### src/rtl/ars_pkg.sv
// ---------------------------------------------------------------------------
// ars_pkg
// Shared definitions for the arithmetic-right-shift request queue.
//   ARS_DATA_W  : operand / result width (the shifter is fixed at 8 bits)
//   ARS_SHIFT_W : shift-amount width
//   ars_req_t   : one queued request {A, Shift_value}
//   out_state_e : two-state view of the registered output stage
// ---------------------------------------------------------------------------
package ars_pkg;

    localparam int ARS_DATA_W  = 8;
    localparam int ARS_SHIFT_W = 4;

    typedef struct packed {
        logic [ARS_DATA_W-1:0]  A;
        logic [ARS_SHIFT_W-1:0] Shift_value;
    } ars_req_t;

    typedef enum logic {
        OUT_EMPTY = 1'b0,
        OUT_FULL  = 1'b1
    } out_state_e;

endpackage

### src/rtl/Arithmetic_right_shift.sv
// ---------------------------------------------------------------------------
// Arithmetic_right_shift
// Combinational 8-bit arithmetic right shifter.
//   A           : signed operand
//   Shift_value : shift amount 0..15
//   Result      : A shifted right with bit 7 replicated into the vacated bits
// ---------------------------------------------------------------------------
module Arithmetic_right_shift
    import ars_pkg::*;
(
    input  logic [ARS_DATA_W-1:0]  A,
    input  logic [ARS_SHIFT_W-1:0] Shift_value,
    output logic [ARS_DATA_W-1:0]  Result
);

    // Any amount of 8 or more leaves nothing but copies of the sign bit, so
    // the top shift bit selects saturation directly and only the low three
    // bits drive the barrel shift.
    always_comb begin
        Result = A;
        if (Shift_value[3]) begin
            Result = {ARS_DATA_W{A[ARS_DATA_W-1]}};
        end else begin
            Result = $signed(A) >>> Shift_value[2:0];
        end
    end

endmodule

### src/rtl/ars_req_fifo.sv
// ---------------------------------------------------------------------------
// ars_req_fifo
// DEPTH-entry pointer FIFO of shift requests with an occupancy counter.
//   clk, rst_n : clock, asynchronous active-low reset
//   flush_i    : synchronous clear of pointers and count (wins over push/pop)
//   push_i     : write wrData_i at the write pointer (ignored when full)
//   pop_i      : advance the read pointer (ignored when empty)
//   wrData_i   : request to store
//   rdData_o   : request at the head of the FIFO
//   count_o    : number of stored requests
//   full_o     : count_o == DEPTH
//   empty_o    : count_o == 0
// ---------------------------------------------------------------------------
module ars_req_fifo
    import ars_pkg::*;
#(
    parameter  int DEPTH = 4,
    localparam int PTR_W = $clog2(DEPTH),
    localparam int CNT_W = PTR_W + 1
) (
    input  logic             clk,
    input  logic             rst_n,
    input  logic             flush_i,
    input  logic             push_i,
    input  logic             pop_i,
    input  ars_req_t         wrData_i,
    output ars_req_t         rdData_o,
    output logic [CNT_W-1:0] count_o,
    output logic             full_o,
    output logic             empty_o
);

    ars_req_t         mem_q [DEPTH];
    logic [PTR_W-1:0] wrPtr_q, wrPtr_d;
    logic [PTR_W-1:0] rdPtr_q, rdPtr_d;
    logic [CNT_W-1:0] count_q, count_d;
    logic             doPush;
    logic             doPop;

    assign full_o   = (count_q == CNT_W'(DEPTH));
    assign empty_o  = (count_q == '0);
    assign count_o  = count_q;
    assign rdData_o = mem_q[rdPtr_q];

    // Guard the requests against the occupancy so a misbehaving caller can
    // never corrupt the counter. Pointers wrap on their own because DEPTH is
    // a power of two; full and empty come from the count, not pointer equality.
    always_comb begin
        doPush  = push_i && !full_o;
        doPop   = pop_i && !empty_o;
        wrPtr_d = wrPtr_q;
        rdPtr_d = rdPtr_q;
        count_d = count_q;
        if (flush_i) begin
            wrPtr_d = '0;
            rdPtr_d = '0;
            count_d = '0;
        end else begin
            if (doPush) begin
                wrPtr_d = wrPtr_q + PTR_W'(1);
            end
            if (doPop) begin
                rdPtr_d = rdPtr_q + PTR_W'(1);
            end
            case ({doPush, doPop})
                2'b10:   count_d = count_q + CNT_W'(1);
                2'b01:   count_d = count_q - CNT_W'(1);
                default: count_d = count_q;
            endcase
        end
    end

    always_ff @(posedge clk or negedge rst_n) begin
        if (!rst_n) begin
            wrPtr_q <= '0;
            rdPtr_q <= '0;
            count_q <= '0;
        end else begin
            wrPtr_q <= wrPtr_d;
            rdPtr_q <= rdPtr_d;
            count_q <= count_d;
        end
    end

    // Storage carries no reset; the count alone decides which entries are live.
    always_ff @(posedge clk) begin
        if (doPush && !flush_i) begin
            mem_q[wrPtr_q] <= wrData_i;
        end
    end

endmodule

### src/rtl/ars_request_queue.sv
// ---------------------------------------------------------------------------
// ars_request_queue
// Buffered valid/ready front end for the 8-bit arithmetic right shifter.
// Requests are queued in ars_req_fifo, the head is shifted combinationally
// and the result is captured into a registered valid/ready output stage.
//   clk, rst_n     : clock, asynchronous active-low reset
//   flush          : synchronous clear of FIFO and output valid
//   in_valid       : request present
//   in_ready       : FIFO has room (from registered count only)
//   A_in           : signed operand
//   Shift_value_in : shift amount 0..15
//   out_valid      : Result / Result_shift hold a valid result
//   out_ready      : consumer takes the result
//   Result         : registered shift result
//   Result_shift   : shift amount that produced Result
//   count          : FIFO occupancy, not counting the output register
// ---------------------------------------------------------------------------
module ars_request_queue
    import ars_pkg::*;
#(
    parameter int DEPTH   = 4,
    parameter int DATA_W  = ARS_DATA_W,
    parameter int SHIFT_W = ARS_SHIFT_W
) (
    input  logic                     clk,
    input  logic                     rst_n,
    input  logic                     flush,
    input  logic                     in_valid,
    output logic                     in_ready,
    input  logic [DATA_W-1:0]        A_in,
    input  logic [SHIFT_W-1:0]       Shift_value_in,
    output logic                     out_valid,
    input  logic                     out_ready,
    output logic [DATA_W-1:0]        Result,
    output logic [SHIFT_W-1:0]       Result_shift,
    output logic [$clog2(DEPTH):0]   count
);

    ars_req_t           wrReq;
    ars_req_t           headReq;
    logic               fifoFull;
    logic               fifoEmpty;
    logic               push;
    logic               load;
    logic [DATA_W-1:0]  shiftResult;
    out_state_e         outState_q;
    logic [DATA_W-1:0]  result_q;
    logic [SHIFT_W-1:0] resultShift_q;

    assign wrReq.A           = A_in;
    assign wrReq.Shift_value = Shift_value_in;

    assign in_ready = !fifoFull;
    assign push     = in_valid && in_ready;

    // The output register refills whenever it is empty or being drained this
    // cycle, which gives one result per cycle with out_ready held high.
    assign load = !fifoEmpty && ((outState_q == OUT_EMPTY) || out_ready);

    ars_req_fifo #(
        .DEPTH (DEPTH)
    ) u_fifo (
        .clk      (clk),
        .rst_n    (rst_n),
        .flush_i  (flush),
        .push_i   (push),
        .pop_i    (load),
        .wrData_i (wrReq),
        .rdData_o (headReq),
        .count_o  (count),
        .full_o   (fifoFull),
        .empty_o  (fifoEmpty)
    );

    Arithmetic_right_shift u_shift (
        .A           (headReq.A),
        .Shift_value (headReq.Shift_value),
        .Result      (shiftResult)
    );

    // Output stage: EMPTY loads to FULL; FULL stays FULL on hold or on a
    // drain with reload, and returns to EMPTY on a drain with nothing behind
    // it. Flush drops the valid flag but leaves the last data in place.
    always_ff @(posedge clk or negedge rst_n) begin
        if (!rst_n) begin
            outState_q    <= OUT_EMPTY;
            result_q      <= '0;
            resultShift_q <= '0;
        end else if (flush) begin
            outState_q    <= OUT_EMPTY;
        end else if (load) begin
            outState_q    <= OUT_FULL;
            result_q      <= shiftResult;
            resultShift_q <= headReq.Shift_value;
        end else if (out_ready) begin
            outState_q    <= OUT_EMPTY;
        end
    end

    assign out_valid    = (outState_q == OUT_FULL);
    assign Result       = result_q;
    assign Result_shift = resultShift_q;

endmodule

### config.mk
export PLATFORM = asap7
export DESIGN_NAME = ars_request_queue
export DESIGN_NICKNAME = d
export VERILOG_FILES = /design/src/rtl/ars_pkg.sv /design/src/rtl/Arithmetic_right_shift.sv /design/src/rtl/ars_req_fifo.sv /design/src/rtl/ars_request_queue.sv
export SDC_FILE = /design/constraint.sdc
export NUM_CORES = 1
export LEC_CHECK = 0
export BUFFER_PORTS_ARGS = -buffer_cell BUFx2_ASAP7_75t_R
export CORE_MARGIN = 0.5
export CORE_UTILIZATION = 55
export CORNER = TC
export DETAILED_ROUTE_END_ITERATION = 10
export PLACE_DENSITY_LB_ADDON = 0.15
export SLEW_MARGIN = 10
export SYNTH_ARGS = -nofsm -noshare
export SYNTH_HDL_FRONTEND = slang
export SYNTH_HIERARCHICAL = 1
export SYNTH_MINIMUM_KEEP_SIZE = 0
export SYNTH_SLANG_ARGS = --single-unit
### constraint.sdc
# times in ps, capacitances in fF
create_clock -name clk -period 480 [get_ports clk]
set_input_delay 0 -clock clk [delete_from_list [all_inputs] [get_ports clk]]
set_output_delay 0 -clock clk [all_outputs]
set_load 1 [all_outputs]
==> qor.yml, run 1 <==
die:
  row_count: 36
  ios: 34
  die-area_um2: 120
  start_util_pct: 56.7
  die_w_um: 11.0
  core_area_um2: 96.6
  die_h_um: 11.0
power:
  ir_drop_mv: 3.80
  seqPwrFrac_pct: 39.8
  p_sw_share_pct: 31.3
  clock_power_share_pct: 19.5
  p_switching_uw: 218
  power_frac_comb_pct: 40.7
  powerDensity_mw_per_mm2: 11000
  p_leak_uw: 0.0502
  power_uw: 698
  p_int_uw: 480
cts:
  cts_root_buf: "BUFx2"
  clockBufferDepth: 2
  cts_tree: "built"
  clk_pin_slew_worst_paths_ps: 39
  cts_inserted_buffers: 9
  htree_levels: 3
  cts_resized: 0
  post-cts-setup-buffers: 0
  clock_latency_ps: 64
  cts.sinks: 68
  ctsHoldBuffers: 58
sta:
  fin_skew_ps: 6.59
  worst_pin_slew_ps: 117
  slew_viol_final: 0
  max-slew-margin-rel_pct: 63.4
  setup_viol: 0
  timing.hold.ws_ps: 4.62
  hold_viol: 0
  rsz0062_at_grt: "false"
  clock.fmax_ghz: 2.45
  final.setup.tns_ps: 0
  fin_crit_ps: 408
  timing.final.crit_share_pct: 84.9
detailed_routing:
  firstDrtPassIters: 3
  finalWirelength_um: 1050
  drt_iter0_markers: 86
  vias: 3973
  viasPerCell: 6.56
  drc: 0
  antenna_left: 0
  wl_per_cell_um: 1.72
global_route:
  grt_max_degree: 47
  grt_pass1_wl_um: 1690
  grt_usage_pct: 10.9
  grt_pass1_vias: 3652
  globalRouteOverflowTotal: 0
worst_setup_path:
  cp-end-kind: "register"
  worst-path-max-fanout: 46
  critPathKind: "reg2reg"
  cp.arrival_ps: 469
  crit_required_ps: 541
  start_kind: "register"
layout:
  nNetsFinal: 546
  diodes: 0
  final_cell_mix: "BUFx2, INVx1, AO21x1"
  n_fill_cell: 528
  multi_input_area_um2: 27.0
  drive_above_1_share_pct: 40.8
  post-route-util_pct: 65.6
  seq_area_um2: 21.6
  layout_commonest_cell: "BUFx2"
  syn2layout_area_growth_pct: 15.7
synthesis:
  synth_area_per_cell_um2: 0.126
  synth_seq_area_share_pct: 39.4
  ys_warn_count: 34
  ys_types: 33
  synth_area_um2: 54.7
  yosys_register_bits: 68
  synth_cells: 434
placement:
  gp_congestion: 0.512
  dp_hpwl_um: 672
  io_buffers: 33
min_path:
  hold_path.class: "in2async"
run_status:
  status: "complete, no violations"
flow_run:
  cap_violations: 0
## synthesized netlist by cell type
library cell / number / area, um2
INVx1: 63 / 2.76
AO21x1: 49 / 4.29
DFFHQNx1: 48 / 14.0
OA21x2: 43 / 4.39
NAND2x1: 40 / 3.50
AND3x1: 32 / 2.80
DFFASRHQNx1: 20 / 7.58
OR3x1: 19 / 1.66
OA211x2: 17 / 1.98
AND2x2: 16 / 1.40
AOI21x1: 14 / 1.63
BUFx6f: 12 / 1.75
AO21x2: 11 / 1.12
BUFx2: 9 / 0.656
NOR2x1: 5 / 0.437
AO211x2: 4 / 0.933
BUFx3: 4 / 0.350
NAND2x2: 4 / 0.583
OR2x2: 4 / 0.350
AND2x4: 2 / 0.292
AO221x1: 2 / 0.292
BUFx4f: 2 / 0.233
INVx2: 2 / 0.117
TIEHIx1: 2 / 0.0875
XNOR2x2: 2 / 0.321
AND3x2: 1 / 0.102
AO32x1: 1 / 0.117
AOI22x1: 1 / 0.146
BUFx12f: 1 / 0.262
NOR2x2: 1 / 0.146
OAI21x1: 1 / 0.117
OR2x6: 1 / 0.175
XNOR2x1: 1 / 0.175
## power by group through the flow
stage	combinational, uW	sequential, uW	clock (uW)
after global routing	299	281	141
after floorplan	240	281	0
after CTS	284	278	136
after detailed placement	269	285	0
after global placement	267	284	0
final	284	278	136
## metal layers
| metal | GRT usage (%) | wire length [um] |
|---|---|---|
| M6 | 0 | 0 |
| M2 | 25.4 | 401 |
| M3 | 22.6 | 533 |
| M4 | 2.12 | 89 |
| M7 | 0 | 0 |
| M5 | 2.91 | 21 |
## stage by stage
step,cells,instance area [um2],setup slack [ps]
floorplan,452,55.5,102
global placement,532,57.1,81.3
detailed placement,532,57.1,74.4
CTS,606,63.4,70.3
global route,606,63.4,58.4
finish,606,63.4,72.4
## cells by family after synthesis
group,after synthesis,synth area share [%]
buf+inv,93,11.2
simple gates,125,20.9
other cells,2,0.160
flops,68,39.4
xor+xnor,3,0.905
compound gates,143,27.4
## area by class of cell
| class | count | area share (%) |
|---|---|---|
| well taps | 72 | 3.31 |
| flip-flops and latches | 68 | 34.1 |
| repair buffers | 94 | 11.0 |
| inverters | 65 | 4.53 |
| clock buffers | 15 | 3.08 |
| tie cells | 20 | 1.38 |
| clock inverters | 1 | 0.115 |
| multi-input cells | 271 | 42.5 |
## state kept, by name (all words and copies together), names as in the netlist
signal and cells:
u_fifo/rdPtr_q 2, Result 8, u_fifo/wrPtr_q 2, u_fifo/count_o 3, out_valid 1, Result_shift 4, u_fifo/mem_q 48
## path summary, 6_finish.rpt
| check | to | from | slack, ps | cells after the start |
|---|---|---|---|---|
| min in group clk | u_fifo/mem_q[0][0] | Shift_value_in[0] | 8 | 5 |
| max in group asynchronous | Result[2] | rst_n | 442 | 5 |
| hold / removal | u_fifo/count_o[0] | rst_n | 5 | 5 |
| setup reg to reg | Result[0] | u_fifo/rdPtr_q[0] | 72 | 10 |
| setup / recovery | Result[0] | u_fifo/rdPtr_q[0] | 72 | 10 |
| hold reg to reg | u_fifo/mem_q[1][5] | u_fifo/mem_q[1][5] | 64 | 2 |
## worst max-delay path: stages, from the launching register on
cell and delay [ps]:
DFFASRHQNx1 82, BUFx6f 43, NAND2x1 14, OA211x2 37, AO21x1 55, AND2x2 38, AO21x1 27, AO32x1 33
OR3x1 29, AND3x1 16, AO21x2 25
Power figures use the tool's default switching activity.
==> inputs of run 2 (changes only) <==
--- a/config.mk
+++ b/config.mk
@@ -5,6 +5,7 @@
 export SDC_FILE = /design/constraint.sdc
 export NUM_CORES = 1
 export LEC_CHECK = 0
+export ABC_AREA = 1
 export BUFFER_PORTS_ARGS = -buffer_cell BUFx2_ASAP7_75t_R
 export CORE_MARGIN = 0.5
 export CORE_UTILIZATION = 55
==> constraint.sdc (replaced) <==
# times in ps, capacitances in fF
create_clock -name clk -period 370 [get_ports clk]
set_input_delay 0 -clock clk [delete_from_list [all_inputs] [get_ports clk]]
set_output_delay 0 -clock clk [all_outputs]
set_load 1 [all_outputs]
==> qor.yml, run 2 <==
layout:
  largest_reg_flops: 48
  drive_above_1_share_pct: 34.6
  multi_input_area_um2: 30.6
  seq_area_um2: 21.6
  regMostFlops: "u_fifo/mem_q"
  syn2layout_area_growth_pct: 16.8
  diodes: 0
  layout_commonest_cell: "BUFx2"
  n_fill_cell: 541
  fin_cells: 637
  nNetsFinal: 573
  final_cell_mix: "BUFx2, OAI21x1, INVx1"
die:
  die_h_um: 11.3
  die-area_um2: 128
  core_area_um2: 105
  row_count: 38
  die_w_um: 11.3
  start_util_pct: 55.7
  ios: 34
detailed_routing:
  drt_iter0_markers: 20
  firstDrtPassIters: 3
  viasPerCell: 6.18
  wl_per_cell_um: 1.52
  antenna_left: 0
  vias: 3936
  drc: 0
  finalWirelength_um: 971
global_route:
  m2_usage_pct: 22.9
  m4_usage_pct: 2.51
  grt_pass1_wl_um: 1650
  use_m3_pct: 21.6
  top_usage_layer: "M2"
  grt_usage_pct: 10.2
  grt_pass1_vias: 3704
  globalRouteOverflowTotal: 0
  grt_max_degree: 27
cts:
  clockBufferDepth: 2
  post-cts-setup-buffers: 0
  clk_pin_slew_worst_paths_ps: 35
  cts_inserted_buffers: 9
  cts_root_buf: "BUFx2"
  clock_latency_ps: 65
  cts.sinks: 68
  cts_tree: "built"
  ctsHoldBuffers: 57
  htree_levels: 3
  cts_resized: 0
placement:
  place_ws_ps: 29.1
  gp_congestion: 0.512
  io_buffers: 33
  dp_hpwl_um: 683
  dp.cells: 564
power:
  power_uw: 1350
  ir_drop_mv: 10.7
  p_leak_uw: 0.0521
  powerDensity_mw_per_mm2: 19700
synthesis:
  synth_top_cells_by_count: "OAI21x1, INVx1, AO21x1"
  synth_most_common_cell: "OAI21x1"
  synth_seq_area_share_pct: 36.8
  ys_warn_count: 34
  ys.flop_type: "DFFHQNx1"
  synth_area_um2: 58.7
  synth_top_area_share_pct: 23.9
  async_reset_ff_share_pct: 29.4
  synth_area_per_cell_um2: 0.130
  synth_cells: 451
  yosys-top-cells-area: "DFFHQNx1, DFFASRHQNx1, OAI21x1"
  yosysTopAreaCell: "DFFHQNx1"
  ys_types: 28
  yosys_register_bits: 68
flow_run:
  cap_violations: 0
sta:
  fin_ws_ps: 15.6
  setup_viol: 0
  rsz0062_at_grt: "false"
  fin_skew_ps: 5.25
  timing.hold.ws_ps: 2.11
  clock.fmax_ghz: 2.82
  hold_viol: 0
  final.setup.tns_ps: 0
  timing.final.crit_share_pct: 95.8
  max-slew-margin-rel_pct: 48.3
  worst_pin_slew_ps: 165
  slew_viol_final: 0
  fin_crit_ps: 354
worst_setup_path:
  cp-end-kind: "register"
  crit_required_ps: 424
  worst-path-max-fanout: 24
  reg2reg_slack_ps: 16
  cp.arrival_ps: 408
  start_kind: "register"
  critPathKind: "reg2reg"
min_path:
  hold_path.class: "in2async"
run_status:
  status: "complete, no violations"
-- run 2: changes by cell type after synthesis, moves of 12 or more --
cell     delta
INVx2      +12
NOR3x1     +13
AOI21x1    +12
OAI21x1    +63
OR3x1      -18
OA211x2    -17
OA21x2     -15
AND3x1     -29
-- run 2: path summary, 6_finish.rpt --
kind | start | to | cells past startpoint
min in group clk | flush | Result_shift[2] | 4
max reg2reg | u_fifo/count_o[1] | u_fifo/mem_q[1][8] | 10
min | rst_n | u_fifo/wrPtr_q[0] | 5
min reg2reg | u_fifo/mem_q[0][2] | u_fifo/mem_q[0][2] | 3
max in group asynchronous | rst_n | Result[5] | 5
max | u_fifo/count_o[1] | u_fifo/mem_q[1][8] | 10
-- run 2: layout make-up --
cell class                 count  share of cell area [%]
multi-input combinational    284                    44.6
sequential                    68                    31.5
timing repair buffer         103                    11.5
inverter                      70                    5.15
tap                           76                    3.23
clock buffer                  15                    2.64
tie                           20                    1.28
clock inverter                 1                   0.106
-- run 2: logic make-up (layout without fill, tap and decap cells) --
kind of cell           after synthesis  in the layout  synth area share (%)
AND/OR/NAND/NOR                    114            114                  21.4
XOR/XNOR                             1              1                 0.273
AO/OA/AOI/OAI                      169            169                  30.4
buffers and inverters               97            189                  11.0
flip-flops                          68             68                  36.8
other                                2             20                 0.149
-- run 2: where the power goes --
group          leakage, uW  internal, uW  switching [uW]
Sequential          0.0143           355            55.0
Combinational       0.0354           315             462
Clock              0.00236          86.9            79.2
-- run 2: worst max-delay path, stage by stage (launching register included) --
cell and delay, ps:
DFFASRHQNx1 81, NAND2x2 32, NOR2x1 15, INVx1 14
AND2x2 24, OAI21x1 21, NOR2x2 28, NAND2x2 46
NAND2x1 25, OA21x2 24, BUFx2 18
-- run 2: routing by layer --
metal,vias up,wire length (um)
M1,1640,-
M2,2150,394
M3,121,501
M4,25,59
M5,0,17
M6,0,0
M7,-,0
-- run 2: stage by stage --
stage               cell area, um2  utilization [%]
floorplan                     59.5                -
global placement              62.5             59.4
detailed placement            62.5             59.4
CTS                           68.5             65.1
global route                  68.5             65.1
finish                        68.5             65.1
==> inputs of run 3 (changes only) <==
--- a/config.mk
+++ b/config.mk
@@ -6,11 +6,11 @@
 export NUM_CORES = 1
 export LEC_CHECK = 0
 export ABC_AREA = 1
-export BUFFER_PORTS_ARGS = -buffer_cell BUFx2_ASAP7_75t_R
 export CORE_MARGIN = 0.5
 export CORE_UTILIZATION = 55
 export CORNER = TC
 export DETAILED_ROUTE_END_ITERATION = 10
+export DONT_BUFFER_PORTS = 1
 export PLACE_DENSITY_LB_ADDON = 0.15
 export SLEW_MARGIN = 10
 export SYNTH_ARGS = -nofsm -noshare
==> constraint.sdc (replaced) <==
# times in ps, capacitances in fF
create_clock -name clk -period 370 [get_ports clk]
set_input_delay 0 -clock clk [delete_from_list [all_inputs] [get_ports clk]]
set_output_delay 0 -clock clk [all_outputs]
set_load 0.5 [all_outputs]
==> qor.yml, run 3 (synthesized netlist as in run 2, its figures left out) <==
sta:
  fin_skew_ps: 5.78
  rsz0062_at_grt: "false"
  timing.final.crit_share_pct: 96.0
  setup_viol: 0
  max-slew-margin-rel_pct: 59.9
  worst_pin_slew_ps: 128
  hold_viol: 0
  slew_viol_final: 0
  clock.fmax_ghz: 2.81
  final.setup.tns_ps: 0
  fin_crit_ps: 355
  timing.hold.ws_ps: 4.66
detailed_routing:
  firstDrtPassIters: 4
  drc: 0
  viasPerCell: 6.13
  antenna_left: 0
  drt_iter0_markers: 60
  vias: 3924
  finalWirelength_um: 992
  wl_per_cell_um: 1.55
global_route:
  globalRouteOverflowTotal: 0
  grt_max_degree: 27
  grt_pass1_vias: 3813
  grt_pass1_wl_um: 1710
  grt_usage_pct: 10.6
worst_setup_path:
  start_kind: "register"
  cp.arrival_ps: 417
  crit_required_ps: 432
  worst-path-max-fanout: 24
  cp-end-kind: "register"
  critPathKind: "reg2reg"
die:
  row_count: 38
  start_util_pct: 55.7
  die_w_um: 11.3
  ios: 34
  die_h_um: 11.3
  core_area_um2: 105
  die-area_um2: 128
power:
  powerDensity_mw_per_mm2: 19100
  ir_drop_mv: 7.25
  p_leak_uw: 0.0513
cts:
  clk_pin_slew_worst_paths_ps: 34
  cts_resized: 0
  cts_tree: "built"
  clock_latency_ps: 65
  cts_inserted_buffers: 9
  cts.sinks: 68
  post-cts-setup-buffers: 0
  clockBufferDepth: 2
  cts_root_buf: "BUFx2"
  htree_levels: 3
placement:
  dp_hpwl_um: 678
  gp_congestion: 0.512
  io_buffers: 0
  postPlaceCellArea_um2: 60.1
layout:
  diodes: 0
  drive_above_1_share_pct: 34.9
  largest_reg_flops: 48
  syn2layout_area_growth_pct: 16.2
  layout_commonest_cell: "BUFx2"
  regMostFlops: "u_fifo/mem_q"
  nNetsFinal: 576
  finalInstanceArea_um2: 68.2
  final_cell_mix: "BUFx2, OAI21x1, INVx1"
min_path:
  hold_path.class: "in2async"
flow_run:
  cap_violations: 0
run_status:
  status: "complete, no violations"
==> run 3: cell types whose count changed in the layout (fill, tap and decap cells not counted), sizes merged <==
| cell | before | now |
|---|---|---|
| BUF | 118 | 121 |
==> run 3: per-stage QoR <==
stage,setup WS [ps],power (uW),utilization (%),std cells
3_5_place_dp,26.4,1140,57.1,532
2_1_floorplan,8.08,1100,-,469
3_3_place_gp,30.1,1140,57.1,532
4_1_cts,22.1,1310,64.7,639
6_report,14.7,1310,64.8,640
5_1_grt,3.72,1360,64.8,640
==> run 3: final timing paths <==
kind / from / end / slack (ps) / cells after the start
max in group asynchronous: rst_n / u_fifo/wrPtr_q[0] / 333 / 5
worst min register to register: u_fifo/mem_q[2][0] / u_fifo/mem_q[2][0] / 61 / 3
worst min-delay path: rst_n / Result[3] / 5 / 5
worst max-delay path: u_fifo/count_o[1] / u_fifo/mem_q[2][9] / 15 / 11
min in group clk: A_in[0] / u_fifo/mem_q[3][4] / 7 / 5
worst max register to register: u_fifo/count_o[1] / u_fifo/mem_q[2][9] / 15 / 11
==> run 3: critical path: stages, from the launching register on <==
cell and delay [ps]:
DFFASRHQNx1 80, NAND2x2 32, NOR2x1 14, INVx1 13, AND2x2 24, OAI21x1 21, NOR2x2 28, NAND2x2 19
BUFx3 45, OAI21x1 27, OAI21x1 14, BUFx2 22
==> run 3: cell type report <==
class | count | area [um2]
Timing Repair Buffer | 106 | 8.05
Fill cell | 546 | 37.1
Inverter | 70 | 3.53
Clock buffer | 15 | 1.30
Tap cell | 76 | 2.22
Multi-Input combinational cell | 284 | 30.6
Clock inverter | 1 | 0.0729
Sequential cell | 68 | 21.6
Tie cell | 20 | 0.875
==> run 3: report_power, final <==
| group | leakage (uW) | total, uW | internal, uW | switching (uW) |
|---|---|---|---|---|
| Sequential | 0.0143 | 409 | 355 | 53.9 |
| Combinational | 0.0356 | 767 | 310 | 457 |
| Clock | 0.00146 | 130 | 54.1 | 75.5 |
==> run 3: timing repair <==
action,in CTS,in global routing
endpoints found under the hold margin,88,2
hold buffers,91,1
endpoints found under the setup margin,0,0
==> run 3: routing by layer <==
metal	routed length, um	vias to the layer above	global-route usage (%)
M1	-	1646	-
M2	392	2137	23.2
M3	528	115	22.7
M4	52	26	2.80
M5	19	0	2.56
M6	0	0	0
M7	0	-	0
